## src/rtl/pipe_pkg.sv

```systemverilog
`default_nettype none
// ============================================================================
//  Module   : pipe_pkg
//  Purpose  : Shared types and constants for the 5-stage pipeline MEM stage.
//             Holds the MEM-stage sequencer state encoding and the default
//             data-memory timeout.
//  Revision : 1.0 - initial release
// ============================================================================
package pipe_pkg;

    typedef enum logic [1:0] {
        IDLE   = 2'd0,
        ACCESS = 2'd1,
        DONE   = 2'd2
    } mem_state_t;

    localparam int DMEM_TIMEOUT_DEFAULT = 255;

endpackage : pipe_pkg
`default_nettype wire

```

## src/rtl/wait_counter.sv

```systemverilog
`default_nettype none
// ============================================================================
//  Module   : wait_counter
//  Purpose  : Counts the cycles a data-memory request has been outstanding
//             and flags when TIMEOUT cycles have elapsed.
//  Ports    : clk, rst    - clock, synchronous active-high reset
//             clr         - return count to zero
//             en          - advance count by one (saturates at TIMEOUT)
//             count       - current cycle count
//             done        - count has reached TIMEOUT
//  Revision : 1.0 - initial release
// ============================================================================
module wait_counter #(
    parameter int TIMEOUT = 255,
    parameter int CNT_W   = $clog2(TIMEOUT + 1)
) (
    input  logic             clk,
    input  logic             rst,
    input  logic             clr,
    input  logic             en,
    output logic [CNT_W-1:0] count,
    output logic             done
);

    localparam logic [CNT_W-1:0] c_LIMIT = CNT_W'(TIMEOUT);

    logic [CNT_W-1:0] r_count;

    always_ff @(posedge clk) begin
        if (rst || clr) begin
            r_count <= '0;
        end else if (en && !done) begin
            r_count <= r_count + CNT_W'(1);
        end
    end

    assign count = r_count;
    assign done  = (r_count == c_LIMIT);

endmodule : wait_counter
`default_nettype wire

```

## src/rtl/mem_stage_ctrl.sv

```systemverilog
`default_nettype none
// ============================================================================
//  Module   : mem_stage_ctrl
//  Purpose  : MEM-stage sequencer. Issues loads/stores to a variable-latency
//             data memory over a req/ack handshake, stalls the pipeline while
//             an access is outstanding, captures load data for MEM/WB, aborts
//             accesses that wait TIMEOUT cycles, and resolves taken branches.
//  Ports    : clk, rst                 - clock, synchronous active-high reset
//             memRead_i, memWrite_i    - load / store request from EX/MEM
//             branch_i, zeroALU_i      - branch in MEM and ALU zero flag
//             addr_i, wdata_i          - access address and store data
//             dmem_req/we/addr/wdata   - registered request to data memory
//             dmem_ack, dmem_rdata     - completion pulse and load data
//             stall, flush, pcSrc      - combinational pipeline controls
//             readData                 - registered load result
//             memErr                   - sticky access-timeout flag
//  Revision : 1.0 - initial release
// ============================================================================
module mem_stage_ctrl
    import pipe_pkg::*;
#(
    parameter int N       = 64,
    parameter int TIMEOUT = DMEM_TIMEOUT_DEFAULT
) (
    input  logic         clk,
    input  logic         rst,
    input  logic         memRead_i,
    input  logic         memWrite_i,
    input  logic         branch_i,
    input  logic         zeroALU_i,
    input  logic [N-1:0] addr_i,
    input  logic [N-1:0] wdata_i,
    output logic         dmem_req,
    output logic         dmem_we,
    output logic [N-1:0] dmem_addr,
    output logic [N-1:0] dmem_wdata,
    input  logic         dmem_ack,
    input  logic [N-1:0] dmem_rdata,
    output logic         stall,
    output logic         flush,
    output logic         pcSrc,
    output logic [N-1:0] readData,
    output logic         memErr
);

    localparam int c_CNT_W = $clog2(TIMEOUT + 1);

    mem_state_t         r_state;
    mem_state_t         w_next_state;
    logic               r_req;
    logic               r_we;
    logic [N-1:0]       r_addr;
    logic [N-1:0]       r_wdata;
    logic [N-1:0]       r_rdata;
    logic               r_err;

    logic               w_start;
    logic               w_in_access;
    logic               w_stall;
    logic               w_taken;
    logic               w_cnt_done;
    logic               w_timeout;
    // The sequencer only needs the terminal flag, not the running count.
    logic [c_CNT_W-1:0] w_wait_count_unused;

    // Counter runs from the request cycle onward, so in the k-th ACCESS
    // cycle it reads k and done marks the TIMEOUT-th cycle with req high.
    wait_counter #(
        .TIMEOUT (TIMEOUT),
        .CNT_W   (c_CNT_W)
    ) u_wait_counter (
        .clk   (clk),
        .rst   (rst),
        .clr   (!(w_start || w_in_access)),
        .en    (w_start || w_in_access),
        .count (w_wait_count_unused),
        .done  (w_cnt_done)
    );

    assign w_in_access = (r_state == ACCESS);
    assign w_timeout   = w_in_access && w_cnt_done;

    always_comb begin
        w_next_state = r_state;
        w_stall      = 1'b0;
        w_start      = 1'b0;
        case (r_state)
            IDLE: begin
                if (memRead_i || memWrite_i) begin
                    w_stall      = 1'b1;
                    w_start      = 1'b1;
                    w_next_state = ACCESS;
                end
            end
            ACCESS: begin
                w_stall = 1'b1;
                if (dmem_ack || w_timeout) begin
                    w_next_state = DONE;
                end
            end
            DONE: begin
                // Same instruction is still in EX/MEM; never restart here.
                w_next_state = IDLE;
            end
            default: begin
                w_next_state = IDLE;
            end
        endcase
        w_taken = branch_i && zeroALU_i && !w_stall && !w_in_access;
    end

    always_ff @(posedge clk) begin
        if (rst) begin
            r_state <= IDLE;
            r_req   <= 1'b0;
            r_we    <= 1'b0;
            r_addr  <= '0;
            r_wdata <= '0;
            r_rdata <= '0;
            r_err   <= 1'b0;
        end else begin
            r_state <= w_next_state;
            case (r_state)
                IDLE: begin
                    if (w_start) begin
                        r_req   <= 1'b1;
                        r_we    <= memWrite_i;   // write wins over read
                        r_addr  <= addr_i;
                        r_wdata <= wdata_i;
                    end
                end
                ACCESS: begin
                    // A late ack in the timeout cycle still counts as success.
                    if (dmem_ack) begin
                        r_req <= 1'b0;
                        if (!r_we) begin
                            r_rdata <= dmem_rdata;
                        end
                    end else if (w_timeout) begin
                        r_req <= 1'b0;
                        r_err <= 1'b1;
                        if (!r_we) begin
                            r_rdata <= '0;
                        end
                    end
                end
                default: begin
                end
            endcase
        end
    end

    assign dmem_req   = r_req;
    assign dmem_we    = r_we;
    assign dmem_addr  = r_addr;
    assign dmem_wdata = r_wdata;
    assign readData   = r_rdata;
    assign memErr     = r_err;
    assign stall      = w_stall;
    assign flush      = w_taken;
    assign pcSrc      = w_taken;

endmodule : mem_stage_ctrl
`default_nettype wire
```

## config.mk

```make
export PLATFORM = ihp-sg13g2
export DESIGN_NAME = mem_stage_ctrl
export DESIGN_NICKNAME = d
export VERILOG_FILES = /design/src/rtl/pipe_pkg.sv /design/src/rtl/wait_counter.sv /design/src/rtl/mem_stage_ctrl.sv
export SDC_FILE = /design/constraint.sdc
export NUM_CORES = 1
export LEC_CHECK = 0
export ABC_CLOCK_PERIOD_IN_PS = 1400
export BUFFER_PORTS_ARGS = -buffer_cell sg13g2_buf_1
export CORE_MARGIN = 24
export CORE_UTILIZATION = 47
export CTS_BUF_LIST = sg13g2_buf_4 sg13g2_buf_8
export CTS_CLUSTER_DIAMETER = 50
export DETAILED_ROUTE_END_ITERATION = 16
export PLACE_DENSITY_LB_ADDON = 0.3
export SLEW_MARGIN = 20
export SYNTH_ARGS = -nofsm -noshare
export SYNTH_HDL_FRONTEND = slang
export SYNTH_SLANG_ARGS = --single-unit
```

## constraint.sdc

```tcl
create_clock -name clk -period 1.4 [get_ports clk]
set_clock_uncertainty 0.15 [all_clocks]
set_input_delay 0.21 -clock clk [delete_from_list [all_inputs] [get_ports clk]]
set_output_delay 0.21 -clock clk [all_outputs]
set_load 0.01 [all_outputs]
```

# Word level (Yosys, flattened, before mapping)
# Index checks and enable logic that the tools add are counted.
# word_totals
reg_bits	205
out_inout_bits	198
# op_classes
addsub	1
eq_ne	6
muxes	14
bitwise_logic	2
n_reduce_logical	21
# op_table
cell	n
$mux W64	4
$reduce_and A3 Y1	3
$add A8 B1 Y8 const B	1
$eq A8 B8 Y1 const B	1
$logic_and A1 B1 Y1	5
$mux W1	5
$logic_not A1 Y1	4
$logic_or A1 B1 Y1	4
$mux W2	2
$ne A2 B2 Y1 const B	2
$pmux W1 S2	2
$pmux W2 S2	1
$reduce_and A2 Y1	2
$reduce_bool A2 Y1	2
$ne A3 B2 Y1 const B	1
$eq A2 B1 Y1 const B	1
$logic_not A2 Y1	1
$ne A2 B1 Y1 const B	1
$not A1 Y1	2

# Longest topological paths before layout
# Gate-level depths: netlist (run 1).
# depth
ltp_word	6
mapped_depth	8
mapped_depth_nobuf	4

# Hierarchy
# Synthesis (run 1) repeated with hierarchy kept, for this count alone.
# unflattened
hier_cells	961
area_unflattened_um2	18203.8
# modules_own_cells
module	instances	cells_each	area_each_um2	seq_area_each_um2
mem_stage_ctrl	1	912	17401.9	9650.8
wait_counter	1	49	802.0	391.9

# Worst setup path before layout (run 1)
# Ideal clock, no wire load.
# synth_timing
kind	register to register
start	register r_state[1]
end	register r_addr[35] (netlist: dmem_addr[35])
setup_time_ns	0.128
t_arrival_ns	0.833
slack_ns	0.289
path_stages_with_launch	9
n_path_buf	4
period_less_slack_ns	1.111
path_cell_list	dfrbpq_1 -> buf_8 -> nor2_2 -> nor2b_2 -> buf_8 -> buf_16 -> buf_16 -> nand2_2 -> a21oi_2
# synth_between
elab_chain_len	3
# synth_rtl
element	line	text
from (decl)	mem_stage_ctrl.sv:48	mem_state_t r_state;
from (signal assigned)	mem_stage_ctrl.sv:122	r_state <= w_next_state;
$logic_not A2 Y1 (*)	mem_stage_ctrl.sv:87, mem_stage_ctrl.sv:123	
$mux W1	mem_stage_ctrl.sv:87	case (r_state)
$reduce_and A2 Y1 (no source line) (*)	n/a	
to (signal assigned)	mem_stage_ctrl.sv:128	r_addr <= addr_i;
to (decl)	mem_stage_ctrl.sv:52	logic [N-1:0] r_addr;
# Every way passes the cells marked *; elsewhere a longest branch is shown, timed or not.
# A chain may end at the register's enable or synchronous reset.

# Worst setup path after layout (run 1)
# layout_timing
start	register r_state[0]
end	register r_addr[22] (netlist: dmem_addr[22])
# Same word-level chain as after synthesis.

==> results of run 1 <==
## flip-flops by register name, indices dropped and copies added, names as in the netlist
signal and flops:
dmem_addr 64, r_state 2, memErr 1, dmem_req 1, u_wait_counter.count 8, dmem_we 1, readData 64, dmem_wdata 64
## power by group
group | internal (W) | switching, W
clock network | 0.00234 | 0.00170
logic | 0.000962 | 0.00112
registers | 0.00848 | 0.000156
total | 0.0118 | 0.00298
## path summary, 6_finish.rpt
path         slack (ps)  cells past startpoint          start       endpoint
max                  70                      8     r_state[0]  dmem_addr[22]
min                  20                      3  dmem_rdata[8]    readData[8]
max reg2reg          70                      8     r_state[0]  dmem_addr[22]
min reg2reg         150                      2  dmem_addr[17]  dmem_addr[17]
## metal layers
layer	routed length [um]	share of wire, %
Metal5	6	0.011
Metal4	2430	4.5
Metal3	22500	42
Metal2	28600	53
## layout by cell type (no fill, tap or decap)
master         synthesis  final
inv_1                  2      9
buf_8                 17     59
dfrbpq_1             205    205
buf_4                 15     13
and4_2                 0      1
nor2b_1               70     70
nor2_2                 1      2
nand2b_1               2      1
a21oi_2              101    102
and3_1                 2      2
a22oi_1               64     64
nor2b_2                1      1
nor2_1                10      9
nand2_1              280    280
dlygate4sd3_1          0    190
and4_1                 2      1
a21oi_1               38     37
o21ai_1                2      2
nand2b_2               1      2
buf_1                 22    467
tiehi                  1    205
nand2_2              109    109
nand3_1                3      3
inv_2                  0      7
nor4_1                 1      1
a21o_1                 1      1
nor3_1                 5      5
and2_1                 1      1
inv_4                  0      3
nor4_2                 3      3
inv_8                  0      1
buf_2                 12     36
## timing repair
| item | CTS | global route |
|---|---|---|
| endpoints found under the hold margin | 190 | 0 |
| resized for setup | 4 | 13 |
| setup buffers | 1 | 2 |
| hold buffers | 190 | 0 |
| setup endpoints to repair | 31 | 72 |
| cloned | 0 | 0 |
## final cells by class
| cell class | instances | area [um^2] |
|---|---|---|
| clock buffers | 43 | 1010 |
| clock inverters | 18 | 140 |
| fillers | 1680 | 11100 |
| inverters | 2 | 10.9 |
| multi-input cells | 697 | 6750 |
| flip-flops and latches | 205 | 10000 |
| tie cells | 205 | 1490 |
| repair buffers | 722 | 7380 |
## through the flow
stage / total power (W) / TNS [ps] / instance area, um^2 / util (%)
global route: 0.0152 / -15.4 / 26800 / 70.7
floorplan: 0.00982 / 0 / 19700 / -
finish: 0.0148 / 0 / 26800 / 70.7
CTS: 0.0147 / 0 / 26800 / 70.5
global placement: 0.0103 / 0 / 22400 / 59.2
detailed placement: 0.0103 / -3540 / 22500 / 59.2
## logic make-up (layout without fill, tap and decap cells)
group / count (synthesis) / count (layout) / synth area share (%)
and+or+nand+nor: 491 / 491 / 23.0
AOI/OAI and AO/OA: 206 / 206 / 13.9
DFF: 205 / 205 / 55.1
buffers and inverters: 80 / 785 / 7.92
other: 1 / 205 / 0.0398
## tightest hold or removal path: stages
cell     delay, ps
buf_1           70
a22oi_1         80
nand2_1         50
==> flow_results.xml, run 1 <==
<?xml version="1.0" encoding="UTF-8"?>
<metrics>
  <group name="floorplan">
    <metric name="num_rows" unit="">51</metric>
    <metric name="initial_core_util" unit="%">48.0</metric>
    <metric name="dieArea" unit="um^2">60000</metric>
    <metric name="die_x" unit="um">245</metric>
    <metric name="top_level_ports" unit="">397</metric>
    <metric name="core-area" unit="um^2">37900</metric>
    <metric name="die_height" unit="um">245</metric>
    <metric name="num_tap_cells" unit="">0</metric>
  </group>
  <group name="global_routing">
    <metric name="global_route.usage.total" unit="%">11.6</metric>
    <metric name="metal3_usage" unit="%">17.3</metric>
    <metric name="first_global_vias" unit="">10400</metric>
    <metric name="antenna_found_initial" unit="">0</metric>
    <metric name="gr-usage-metal4" unit="%">0.552</metric>
    <metric name="grt_pass1_wl" unit="um">80200</metric>
    <metric name="grt.busiest_layer" unit="">Metal2</metric>
    <metric name="gr-total-overflow" unit="">0</metric>
    <metric name="grt_max_degree" unit="">9</metric>
    <metric name="global_route.usage.metal2" unit="%">29.8</metric>
  </group>
  <group name="detailed_routing">
    <metric name="detail_route.iter0.violations" unit="">787</metric>
    <metric name="wl" unit="um">53600</metric>
    <metric name="drt-vias-per-instance" unit="">5.29</metric>
    <metric name="count_of_vias_placed_by_the_detailed_router" unit="">10000</metric>
    <metric name="drtAntennaViolNets" unit="">0</metric>
    <metric name="post-route-drc-count" unit="">0</metric>
    <metric name="drt-pass1-iter-count" unit="">5</metric>
    <metric name="wl_per_cell" unit="um">28.3</metric>
  </group>
  <group name="timing">
    <metric name="slew_headroom" unit="%">89.2</metric>
    <metric name="timing.final.setup_violations" unit="">0</metric>
    <metric name="rsz0062_at_grt" unit="">yes</metric>
    <metric name="timing.final.max_slew_violations" unit="">0</metric>
    <metric name="layout_min_cycle_time" unit="ps">1330</metric>
    <metric name="period_share" unit="%">94.8</metric>
    <metric name="finalHoldViolCount" unit="">0</metric>
    <metric name="hold_slack_final" unit="ps">25.0</metric>
    <metric name="postLayoutSetupSlackWorst" unit="ps">72.5</metric>
    <metric name="number_of_max_fanout_violations_in_the_final_report" unit="">0</metric>
    <metric name="max_freq" unit="GHz">0.753</metric>
    <metric name="worstMarginPinSlew" unit="ps">270</metric>
  </group>
  <group name="placement">
    <metric name="place.detailed.instances" unit="">1638</metric>
    <metric name="post-dp-hpwl" unit="um">38000</metric>
    <metric name="globalplace.congestion" unit="">0.602</metric>
    <metric name="buffer_ports.inserted" unit="">396</metric>
    <metric name="post-place-ws" unit="ps">-124</metric>
  </group>
  <group name="clocking">
    <metric name="worst_skew_pair.late_latency" unit="ps">270</metric>
    <metric name="cts.reportedPaths.clkPinSlew" unit="ps">30</metric>
    <metric name="cts_buf_count" unit="">41</metric>
    <metric name="clock-sinks" unit="">205</metric>
    <metric name="cts_tree" unit="">done</metric>
    <metric name="ctsLongestPathBuffers" unit="">3</metric>
    <metric name="cts_max_level" unit="">3</metric>
    <metric name="cts.root.buffer_cell" unit="">buf_8</metric>
  </group>
  <group name="critical_path">
    <metric name="critical-path-max-stage-delay" unit="ps">230</metric>
    <metric name="critical_path.endpoint_type" unit="">register</metric>
    <metric name="timing.setup.critical_path_class" unit="">register to register</metric>
    <metric name="critPathBufInv" unit="">4</metric>
    <metric name="worstPathRequired" unit="ps">1390</metric>
    <metric name="critical-path-slowest-cell" unit="">dfrbpq_1</metric>
    <metric name="timing.critical_path.from_type" unit="">register</metric>
    <metric name="path_delay_family" unit="">buffers and inverters</metric>
    <metric name="critical_path.cell_chain" unit="">nor2_2 &gt; buf_1 &gt; nand2b_2 &gt; buf_8 &gt; buf_1 &gt; buf_1 &gt; nand2_1 &gt; a21oi_1</metric>
    <metric name="critical_path.max_fanout" unit="">8</metric>
    <metric name="critical_path_arrival" unit="ps">1320</metric>
    <metric name="critical-path-top-cell-by-count" unit="">buf_1</metric>
  </group>
  <group name="logic_synthesis">
    <metric name="synth-warning-count" unit="">1</metric>
    <metric name="yosys.area.top_type" unit="">dfrbpq_1</metric>
    <metric name="synth_most_common_cell" unit="">nand2_1</metric>
    <metric name="synth.avg_cell_area" unit="um^2">18.5</metric>
    <metric name="syn_area" unit="um^2">18200</metric>
    <metric name="most_instantiated_cells_after_synthesis" unit="">nand2_1 (280), dfrbpq_1 (205), nand2_2 (109)</metric>
    <metric name="ys_top_cells_by_area" unit="">dfrbpq_1 (55%), nand2_1 (11%), a21oi_2 (8.0%)</metric>
    <metric name="synth-seq-cells" unit="">205</metric>
    <metric name="ys_types" unit="">28</metric>
    <metric name="synthDominantCellAreaShare" unit="%">55.1</metric>
    <metric name="syn_inst" unit="">983</metric>
    <metric name="most_used_flip_flop_cell_after_synthesis" unit="">dfrbpq_1</metric>
    <metric name="synth-seq-area-share" unit="%">55.1</metric>
  </group>
  <group name="worst_hold_path">
    <metric name="hold_path_class" unit="">input port to register</metric>
  </group>
  <group name="layout">
    <metric name="insertedDiodeCount" unit="">0</metric>
    <metric name="design.final.nets" unit="">2073</metric>
    <metric name="final_layout_size_suffix_gt1_share" unit="%">17.9</metric>
    <metric name="syn2layout_area_growth" unit="%">47.2</metric>
    <metric name="finalNonFillerCells" unit="">1892</metric>
  </group>
  <group name="status">
    <metric name="result_of_the_run" unit="">completed</metric>
  </group>
  <group name="job">
    <metric name="maxCapViolations" unit="">0</metric>
  </group>
  <group name="pwr">
    <metric name="power_leakage" unit="nW">911</metric>
    <metric name="power_density_cells" unit="nW/um^2">550</metric>
    <metric name="maximum_vdd_ir_drop" unit="V">0.0157</metric>
  </group>
</metrics>
Note: power is estimated with default switching activity, not from simulation.
==> inputs of run 2 (changes only) <==
--- a/config.mk
+++ b/config.mk
@@ -5,6 +5,7 @@
 export SDC_FILE = /design/constraint.sdc
 export NUM_CORES = 1
 export LEC_CHECK = 0
+export ABC_AREA = 1
 export ABC_CLOCK_PERIOD_IN_PS = 1400
 export BUFFER_PORTS_ARGS = -buffer_cell sg13g2_buf_1
 export CORE_MARGIN = 24
@@ -13,6 +14,7 @@
 export CTS_CLUSTER_DIAMETER = 50
 export DETAILED_ROUTE_END_ITERATION = 16
 export PLACE_DENSITY_LB_ADDON = 0.3
+export SETUP_SLACK_MARGIN = 0.2
 export SLEW_MARGIN = 20
 export SYNTH_ARGS = -nofsm -noshare
 export SYNTH_HDL_FRONTEND = slang
==> run 2 against run 1 <==
  * Power grew 14%
  * Register-to-register slack lost 100 ps
  * The run now ends with negative setup slack unresolved
  * Sequential share of layout area down 3.1 points
  * Non-clock buffer count is 14 higher
  * Global-route usage rose by 1.6 points
  * Worst setup slack worse by 100 ps
  * Highest routed layer unchanged
  * Combinational power up 62%
  * Synthesized cell count is 7.3% higher
  * Cell count up 4.8%
==> flow_results.xml, run 2 <==
<?xml version="1.0" encoding="UTF-8"?>
<metrics>
  <group name="detailed_routing">
    <metric name="wl_per_cell" unit="um">34.1</metric>
    <metric name="wl" unit="um">67600</metric>
    <metric name="route.metal4.wl" unit="um">7780</metric>
    <metric name="detail_route.iter0.violations" unit="">1162</metric>
    <metric name="post-route-drc-count" unit="">0</metric>
    <metric name="wl_metal3" unit="um">27800</metric>
    <metric name="drtAntennaViolNets" unit="">0</metric>
    <metric name="metal2_routed_length" unit="um">31800</metric>
    <metric name="drt-pass1-iter-count" unit="">5</metric>
    <metric name="count_of_vias_placed_by_the_detailed_router" unit="">11600</metric>
    <metric name="drt-vias-per-instance" unit="">5.85</metric>
  </group>
  <group name="clocking">
    <metric name="cts_max_level" unit="">3</metric>
    <metric name="cts.root.buffer_cell" unit="">buf_8</metric>
    <metric name="cts.reportedPaths.clkPinSlew" unit="ps">30</metric>
    <metric name="clock-sinks" unit="">205</metric>
    <metric name="ctsLongestPathBuffers" unit="">3</metric>
    <metric name="cts_tree" unit="">done</metric>
    <metric name="worst_skew_pair.late_latency" unit="ps">280</metric>
    <metric name="cts_buf_count" unit="">42</metric>
  </group>
  <group name="status">
    <metric name="violations_in_the_final_reports" unit="">negative setup slack</metric>
    <metric name="result_of_the_run" unit="">finished with violations</metric>
  </group>
  <group name="timing">
    <metric name="timing.final.max_slew_violations" unit="">0</metric>
    <metric name="rsz0062_at_grt" unit="">yes</metric>
    <metric name="postLayoutSetupSlackWorst" unit="ps">-28.6</metric>
    <metric name="number_of_max_fanout_violations_in_the_final_report" unit="">0</metric>
    <metric name="slew_headroom" unit="%">89.7</metric>
    <metric name="max_freq" unit="GHz">0.700</metric>
    <metric name="hold_slack_final" unit="ps">13.0</metric>
    <metric name="layout_min_cycle_time" unit="ps">1430</metric>
    <metric name="finalHoldViolCount" unit="">0</metric>
    <metric name="timing.final.setup_violations" unit="">12</metric>
    <metric name="period_share" unit="%">102</metric>
    <metric name="worstMarginPinSlew" unit="ps">259</metric>
  </group>
  <group name="layout">
    <metric name="syn2layout_area_growth" unit="%">71.8</metric>
    <metric name="layout_commonest_cell" unit="">buf_1</metric>
    <metric name="post-route-cell-area" unit="um^2">29300</metric>
    <metric name="layout.cells.most_common_list" unit="">buf_1 (474), tiehi (205), dfrbpq_1 (200), inv_1 (140), nand2_1 (136)</metric>
    <metric name="design.final.nets" unit="">2158</metric>
    <metric name="finalNonFillerCells" unit="">1982</metric>
    <metric name="final_layout_size_suffix_gt1_share" unit="%">14.5</metric>
    <metric name="insertedDiodeCount" unit="">0</metric>
    <metric name="fillCellCount" unit="">1088</metric>
  </group>
  <group name="global_routing">
    <metric name="antenna_found_initial" unit="">0</metric>
    <metric name="grt_pass1_wl" unit="um">85000</metric>
    <metric name="gr-total-overflow" unit="">0</metric>
    <metric name="global_route.usage.total" unit="%">13.2</metric>
    <metric name="grt_max_degree" unit="">9</metric>
    <metric name="first_global_vias" unit="">10700</metric>
  </group>
  <group name="logic_synthesis">
    <metric name="syn_inst" unit="">1055</metric>
    <metric name="synth-warning-count" unit="">1</metric>
    <metric name="yosys.area.top_type" unit="">dfrbpq_1</metric>
    <metric name="ys_top_cells_by_area" unit="">dfrbpq_1 (59%), a21oi_1 (7.4%), o21ai_1 (7.1%)</metric>
    <metric name="syn_area" unit="um^2">17100</metric>
    <metric name="synthDominantCellAreaShare" unit="%">58.9</metric>
    <metric name="ys_types" unit="">19</metric>
    <metric name="synth_most_common_cell" unit="">dfrbpq_1</metric>
    <metric name="synth-seq-area-share" unit="%">58.9</metric>
    <metric name="most_instantiated_cells_after_synthesis" unit="">dfrbpq_1 (205), nand2_1 (141), a21oi_1 (140), inv_1 (140), o21ai_1 (133)</metric>
    <metric name="synth-seq-cells" unit="">205</metric>
    <metric name="most_used_flip_flop_cell_after_synthesis" unit="">dfrbpq_1</metric>
    <metric name="synth.avg_cell_area" unit="um^2">16.2</metric>
  </group>
  <group name="critical_path">
    <metric name="critical_path.endpoint_type" unit="">register</metric>
    <metric name="critical_path_arrival" unit="ps">1430</metric>
    <metric name="timing.critical_path.from_type" unit="">register</metric>
    <metric name="timing.reg2reg.worst_path_depth" unit="">10</metric>
    <metric name="rr_startpoint" unit="">u_wait_counter.count[3]</metric>
    <metric name="timing.critical_path.to" unit="">readData[61]</metric>
    <metric name="crit_path_start" unit="">u_wait_counter.count[3]</metric>
    <metric name="reg2reg_slack" unit="ps">-30</metric>
    <metric name="timing.setup.critical_path_class" unit="">register to register</metric>
    <metric name="worst_r2r_endpoint" unit="">readData[61]</metric>
    <metric name="critical_path.max_fanout" unit="">6</metric>
    <metric name="worstPathRequired" unit="ps">1400</metric>
  </group>
  <group name="worst_hold_path">
    <metric name="hold_path_class" unit="">input port to register</metric>
  </group>
  <group name="pwr">
    <metric name="power_leakage" unit="nW">709</metric>
    <metric name="power_density_cells" unit="nW/um^2">574</metric>
    <metric name="maximum_vdd_ir_drop" unit="V">0.00707</metric>
  </group>
  <group name="placement">
    <metric name="buffer_ports.inserted" unit="">396</metric>
    <metric name="globalplace.congestion" unit="">0.609</metric>
    <metric name="post-place-ws" unit="ps">-94.3</metric>
    <metric name="postPlaceCellArea" unit="um^2">22300</metric>
    <metric name="post-dp-hpwl" unit="um">37000</metric>
    <metric name="place.detailed.instances" unit="">1727</metric>
  </group>
  <group name="floorplan">
    <metric name="initial_core_util" unit="%">48.4</metric>
    <metric name="core-area" unit="um^2">35200</metric>
    <metric name="num_tap_cells" unit="">0</metric>
    <metric name="die_x" unit="um">238</metric>
    <metric name="num_rows" unit="">49</metric>
    <metric name="die_height" unit="um">238</metric>
    <metric name="top_level_ports" unit="">397</metric>
    <metric name="dieArea" unit="um^2">56900</metric>
  </group>
  <group name="job">
    <metric name="maxCapViolations" unit="">0</metric>
  </group>
</metrics>
## run 2: cell families (layout without fill, tap and decap cells)
family,Yosys count,count (layout),synth area share [%]
flip-flops,205,205,58.9
AO/OA/AOI/OAI,273,273,14.5
buffers and inverters,220,943,9.06
AND/OR/NAND/NOR,354,354,17.3
XOR/XNOR,2,2,0.170
other,1,205,0.0426
## run 2: what timing repair did
action,in CTS,in global routing
gates cloned,0,0
pin swaps,40,51
setup buffers,33,34
resized for setup,166,146
endpoints found under the hold margin,122,0
hold buffers,121,0
setup endpoints to repair,175,208
## run 2: per-stage QoR
step                utilization (%)  total power (W)  TNS (ps)
global route                   83.2           0.0172     -6590
detailed placement             63.4           0.0106     -2230
finish                         83.2           0.0168      -149
floorplan                         -          0.00969         0
CTS                            78.5           0.0159         0
global placement               63.3           0.0106         0
## run 2: layer usage
layer / vias to the layer above / part of all wire, % / global-route usage, %
Metal5: - / 0.29 / 0
Metal2: 5471 / 47 / 33.4
Metal1: 5168 / - / -
Metal4: 33 / 12 / 1.25
Metal3: 923 / 41 / 19.8
## run 2: worst max-delay path: stages (launching register included)
cell      delay [ps]
dfrbpq_2         200
nand3_1          100
nor2_2            90
nand4_1          170
nand2_2           90
nand2_2           70
buf_8            100
buf_16            80
buf_2             80
nand2b_1          50
nor2b_1          110
## run 2: cell type report
cell class                 instances  area [um^2]  share of cell area (%)
multi-input combinational        629         5790                    19.8
inverter                         140          777                    2.65
timing repair buffer             736         9860                    33.7
clock inverter                    17          145                   0.496
sequential                       205        10100                    34.3
clock buffer                      50         1180                    4.03
tie                              205         1490                    5.08
## run 2: worst min path at each step
stage	depth (start not counted)	slack, ps	from	end
after global placement	2	120	dmem_addr[61]	dmem_addr[61]
after CTS	3	0.1	addr_i[57]	dmem_addr[57]
final	3	10	addr_i[33]	dmem_addr[33]
after global routing	3	3	addr_i[33]	dmem_addr[33]
after floorplan	2	110	u_wait_counter.count[2]	u_wait_counter.count[2]
after detailed placement	2	120	u_wait_counter.count[2]	u_wait_counter.count[2]
## run 2: report_power, final
| part | internal (W) | total [W] | switching, W |
|---|---|---|---|
| sequential | 0.00856 | 0.00880 | 0.000239 |
| combinational | 0.00183 | 0.00337 | 0.00154 |
| clock | 0.00271 | 0.00464 | 0.00193 |
==> inputs of run 3 (changes only) <==
--- a/config.mk
+++ b/config.mk
@@ -14,6 +14,7 @@
 export CTS_CLUSTER_DIAMETER = 50
 export DETAILED_ROUTE_END_ITERATION = 16
 export PLACE_DENSITY_LB_ADDON = 0.3
+export RECOVER_POWER = 100
 export SETUP_SLACK_MARGIN = 0.2
 export SLEW_MARGIN = 20
 export SYNTH_ARGS = -nofsm -noshare
==> run 3 against run 2 <==
  * The flow still finishes with violations (negative setup slack)
  * Non-clock buffer count stayed put
  * Power barely moved
  * Flip-flop and latch count stayed put
  * Wire length decreased by 0.24%
  * Clock power barely moved
  * Combinational power barely moved
  * Global-route usage unchanged
  * Count of clock-buffer cells in the layout unchanged
  * Critical path depth unchanged
  * Sequential share of layout area about the same
  * Die area did not move
  * Largest cell class unchanged
==> flow_results.xml, run 3 (synthesis gave the netlist of run 2 again) <==
<?xml version="1.0" encoding="UTF-8"?>
<metrics>
  <group name="detailed_routing">
    <metric name="count_of_vias_placed_by_the_detailed_router" unit="">11500</metric>
    <metric name="wl_per_cell" unit="um">34.0</metric>
    <metric name="wl" unit="um">67500</metric>
    <metric name="drt-pass1-iter-count" unit="">5</metric>
    <metric name="post-route-drc-count" unit="">0</metric>
    <metric name="drt-vias-per-instance" unit="">5.82</metric>
    <metric name="detail_route.iter0.violations" unit="">1266</metric>
    <metric name="drtAntennaViolNets" unit="">0</metric>
  </group>
  <group name="status">
    <metric name="violations_in_the_final_reports" unit="">negative setup slack</metric>
    <metric name="result_of_the_run" unit="">finished with violations</metric>
  </group>
  <group name="critical_path">
    <metric name="timing.reg2reg.worst_path_depth" unit="">10</metric>
    <metric name="critical-path-max-stage-delay" unit="ps">190</metric>
    <metric name="critical-path-top-cell-by-count" unit="">buf_16</metric>
    <metric name="critical_path.cell_chain" unit="">buf_1 &gt; nor2_2 &gt; o21ai_1 &gt; buf_1 &gt; buf_8 &gt; buf_16 &gt; buf_16 &gt; buf_16 &gt; o21ai_1 &gt; a21oi_2</metric>
    <metric name="worstPathRequired" unit="ps">1410</metric>
    <metric name="critical_path_arrival" unit="ps">1450</metric>
    <metric name="timing.critical_path.from_type" unit="">register</metric>
    <metric name="critical-path-slowest-cell" unit="">dfrbpq_2</metric>
    <metric name="reg2reg_slack" unit="ps">-40</metric>
    <metric name="worst_r2r_endpoint" unit="">dmem_wdata[39]</metric>
    <metric name="rr_startpoint" unit="">r_state[0]</metric>
    <metric name="critical_path.endpoint_type" unit="">register</metric>
    <metric name="crit_path_start" unit="">r_state[0]</metric>
    <metric name="timing.setup.critical_path_class" unit="">register to register</metric>
    <metric name="critical_path.max_fanout" unit="">7</metric>
  </group>
  <group name="clocking">
    <metric name="cts_tree" unit="">done</metric>
    <metric name="cts_buf_count" unit="">42</metric>
    <metric name="ctsLongestPathBuffers" unit="">3</metric>
    <metric name="worst_skew_pair.late_latency" unit="ps">280</metric>
    <metric name="clock-sinks" unit="">205</metric>
    <metric name="cts_max_level" unit="">3</metric>
    <metric name="cts.reportedPaths.clkPinSlew" unit="ps">30</metric>
    <metric name="cts.root.buffer_cell" unit="">buf_8</metric>
  </group>
  <group name="global_routing">
    <metric name="gr-total-overflow" unit="">0</metric>
    <metric name="grt.busiest_layer" unit="">Metal2</metric>
    <metric name="first_global_vias" unit="">10700</metric>
    <metric name="antenna_found_initial" unit="">0</metric>
    <metric name="grt_pass1_wl" unit="um">85000</metric>
    <metric name="global_route.usage.total" unit="%">13.2</metric>
    <metric name="global_route.usage.metal2" unit="%">33.4</metric>
    <metric name="gr-usage-metal4" unit="%">1.25</metric>
    <metric name="grt_max_degree" unit="">9</metric>
    <metric name="metal3_usage" unit="%">19.8</metric>
  </group>
  <group name="floorplan">
    <metric name="die_height" unit="um">238</metric>
    <metric name="dieArea" unit="um^2">56900</metric>
    <metric name="die_x" unit="um">238</metric>
    <metric name="num_tap_cells" unit="">0</metric>
    <metric name="initial_core_util" unit="%">48.4</metric>
    <metric name="core-area" unit="um^2">35200</metric>
    <metric name="num_rows" unit="">49</metric>
    <metric name="top_level_ports" unit="">397</metric>
  </group>
  <group name="timing">
    <metric name="layout_min_cycle_time" unit="ps">1440</metric>
    <metric name="period_share" unit="%">103</metric>
    <metric name="slew_headroom" unit="%">89.5</metric>
    <metric name="totalNegativeSetupSlack" unit="ps">-192</metric>
    <metric name="timing.final.max_slew_violations" unit="">0</metric>
    <metric name="number_of_max_fanout_violations_in_the_final_report" unit="">0</metric>
    <metric name="rsz0062_at_grt" unit="">yes</metric>
    <metric name="finalHoldViolCount" unit="">0</metric>
    <metric name="worstMarginPinSlew" unit="ps">264</metric>
    <metric name="timing.final.setup_violations" unit="">13</metric>
    <metric name="postLayoutSetupSlackWorst" unit="ps">-40.0</metric>
    <metric name="max_freq" unit="GHz">0.694</metric>
  </group>
  <group name="pwr">
    <metric name="power_density_cells" unit="nW/um^2">574</metric>
    <metric name="total_power" unit="W">0.0168</metric>
    <metric name="maximum_vdd_ir_drop" unit="V">0.00703</metric>
    <metric name="power_leakage" unit="nW">709</metric>
  </group>
  <group name="layout">
    <metric name="final_layout_size_suffix_gt1_share" unit="%">14.4</metric>
    <metric name="layout_commonest_cell" unit="">buf_1</metric>
    <metric name="post-route-cell-area" unit="um^2">29300</metric>
    <metric name="syn2layout_area_growth" unit="%">71.8</metric>
    <metric name="layout.cells.most_common_list" unit="">buf_1 (475), tiehi (205), dfrbpq_1 (200), inv_1 (140), nand2_1 (136)</metric>
    <metric name="design.final.nets" unit="">2158</metric>
    <metric name="insertedDiodeCount" unit="">0</metric>
    <metric name="finalNonFillerCells" unit="">1982</metric>
  </group>
  <group name="worst_hold_path">
    <metric name="worst_hold_path.endpoint" unit="">dmem_addr[33]</metric>
    <metric name="worstHoldStart" unit="">addr_i[33]</metric>
    <metric name="worst_hold_path_cells" unit="">3</metric>
    <metric name="hold_path_class" unit="">input port to register</metric>
  </group>
  <group name="placement">
    <metric name="place.detailed.instances" unit="">1727</metric>
    <metric name="post-dp-hpwl" unit="um">37000</metric>
    <metric name="postPlaceCellArea" unit="um^2">22300</metric>
    <metric name="globalplace.congestion" unit="">0.609</metric>
    <metric name="buffer_ports.inserted" unit="">396</metric>
    <metric name="post-place-ws" unit="ps">-94.3</metric>
  </group>
  <group name="job">
    <metric name="maxCapViolations" unit="">0</metric>
  </group>
</metrics>
==> run 3: cell types whose count changed in the layout (fill, tap and decap cells not counted) <==
cell / before / now
buf_1: 474 / 475
buf_2: 29 / 28
==> run 3: repair_timing <==
item	4_1_cts	5_1_grt
endpoints found under the setup margin	175	208
setup buffers	33	34
hold buffers	121	0
gates resized for setup	166	146
hold endpoints to repair	122	0
pin swaps	40	51
==> run 3: final cells by class <==
class	instances	area, um^2
inverters	140	777
multi-input cells	629	5790
repair buffers	736	9860
fillers	1089	5920
flip-flops and latches	205	10100
tie cells	205	1490
clock buffers	50	1180
clock inverters	17	145
==> run 3: critical path, delay by kind of cell, from the launching register on <==
| family | cells | cell delay [ps] |
|---|---|---|
| buffers and inverters | 6 | 530 |
| AOI/OAI and AO/OA | 3 | 370 |
| DFF | 1 | 190 |
| and+or+nand+nor | 1 | 80 |
==> run 3: power by group <==
part	internal, W	switching (W)	total (W)
clock	0.00271	0.00193	0.00464
combinational	0.00183	0.00154	0.00337
sequential	0.00856	0.000235	0.00880
total	0.0131	0.00371	0.0168
==> run 3: how the worst max path moves through the flow <==
stage | endpoint | cells past startpoint
finish | dmem_wdata[39] | 10
global route | readData[61] | 10
CTS | readData[53] | 10
detailed placement | dmem_addr[57] | 8
global placement | readData[16] | 9
floorplan | readData[3] | 9
==> run 3: per-stage QoR <==
stage,hold slack [ps],utilization [%]
2_1_floorplan,112,-
6_report,13.1,83.2
4_1_cts,0.146,78.5
3_5_place_dp,124,63.4
3_3_place_gp,122,63.3
5_1_grt,3.21,83.2
==> run 3: layer usage <==
layer   routed length, um  vias to the layer above
Metal5                129                        -
Metal2              31700                     5451
Metal1                  -                     5165
Metal4               7810                       22
Metal3              27800                      901
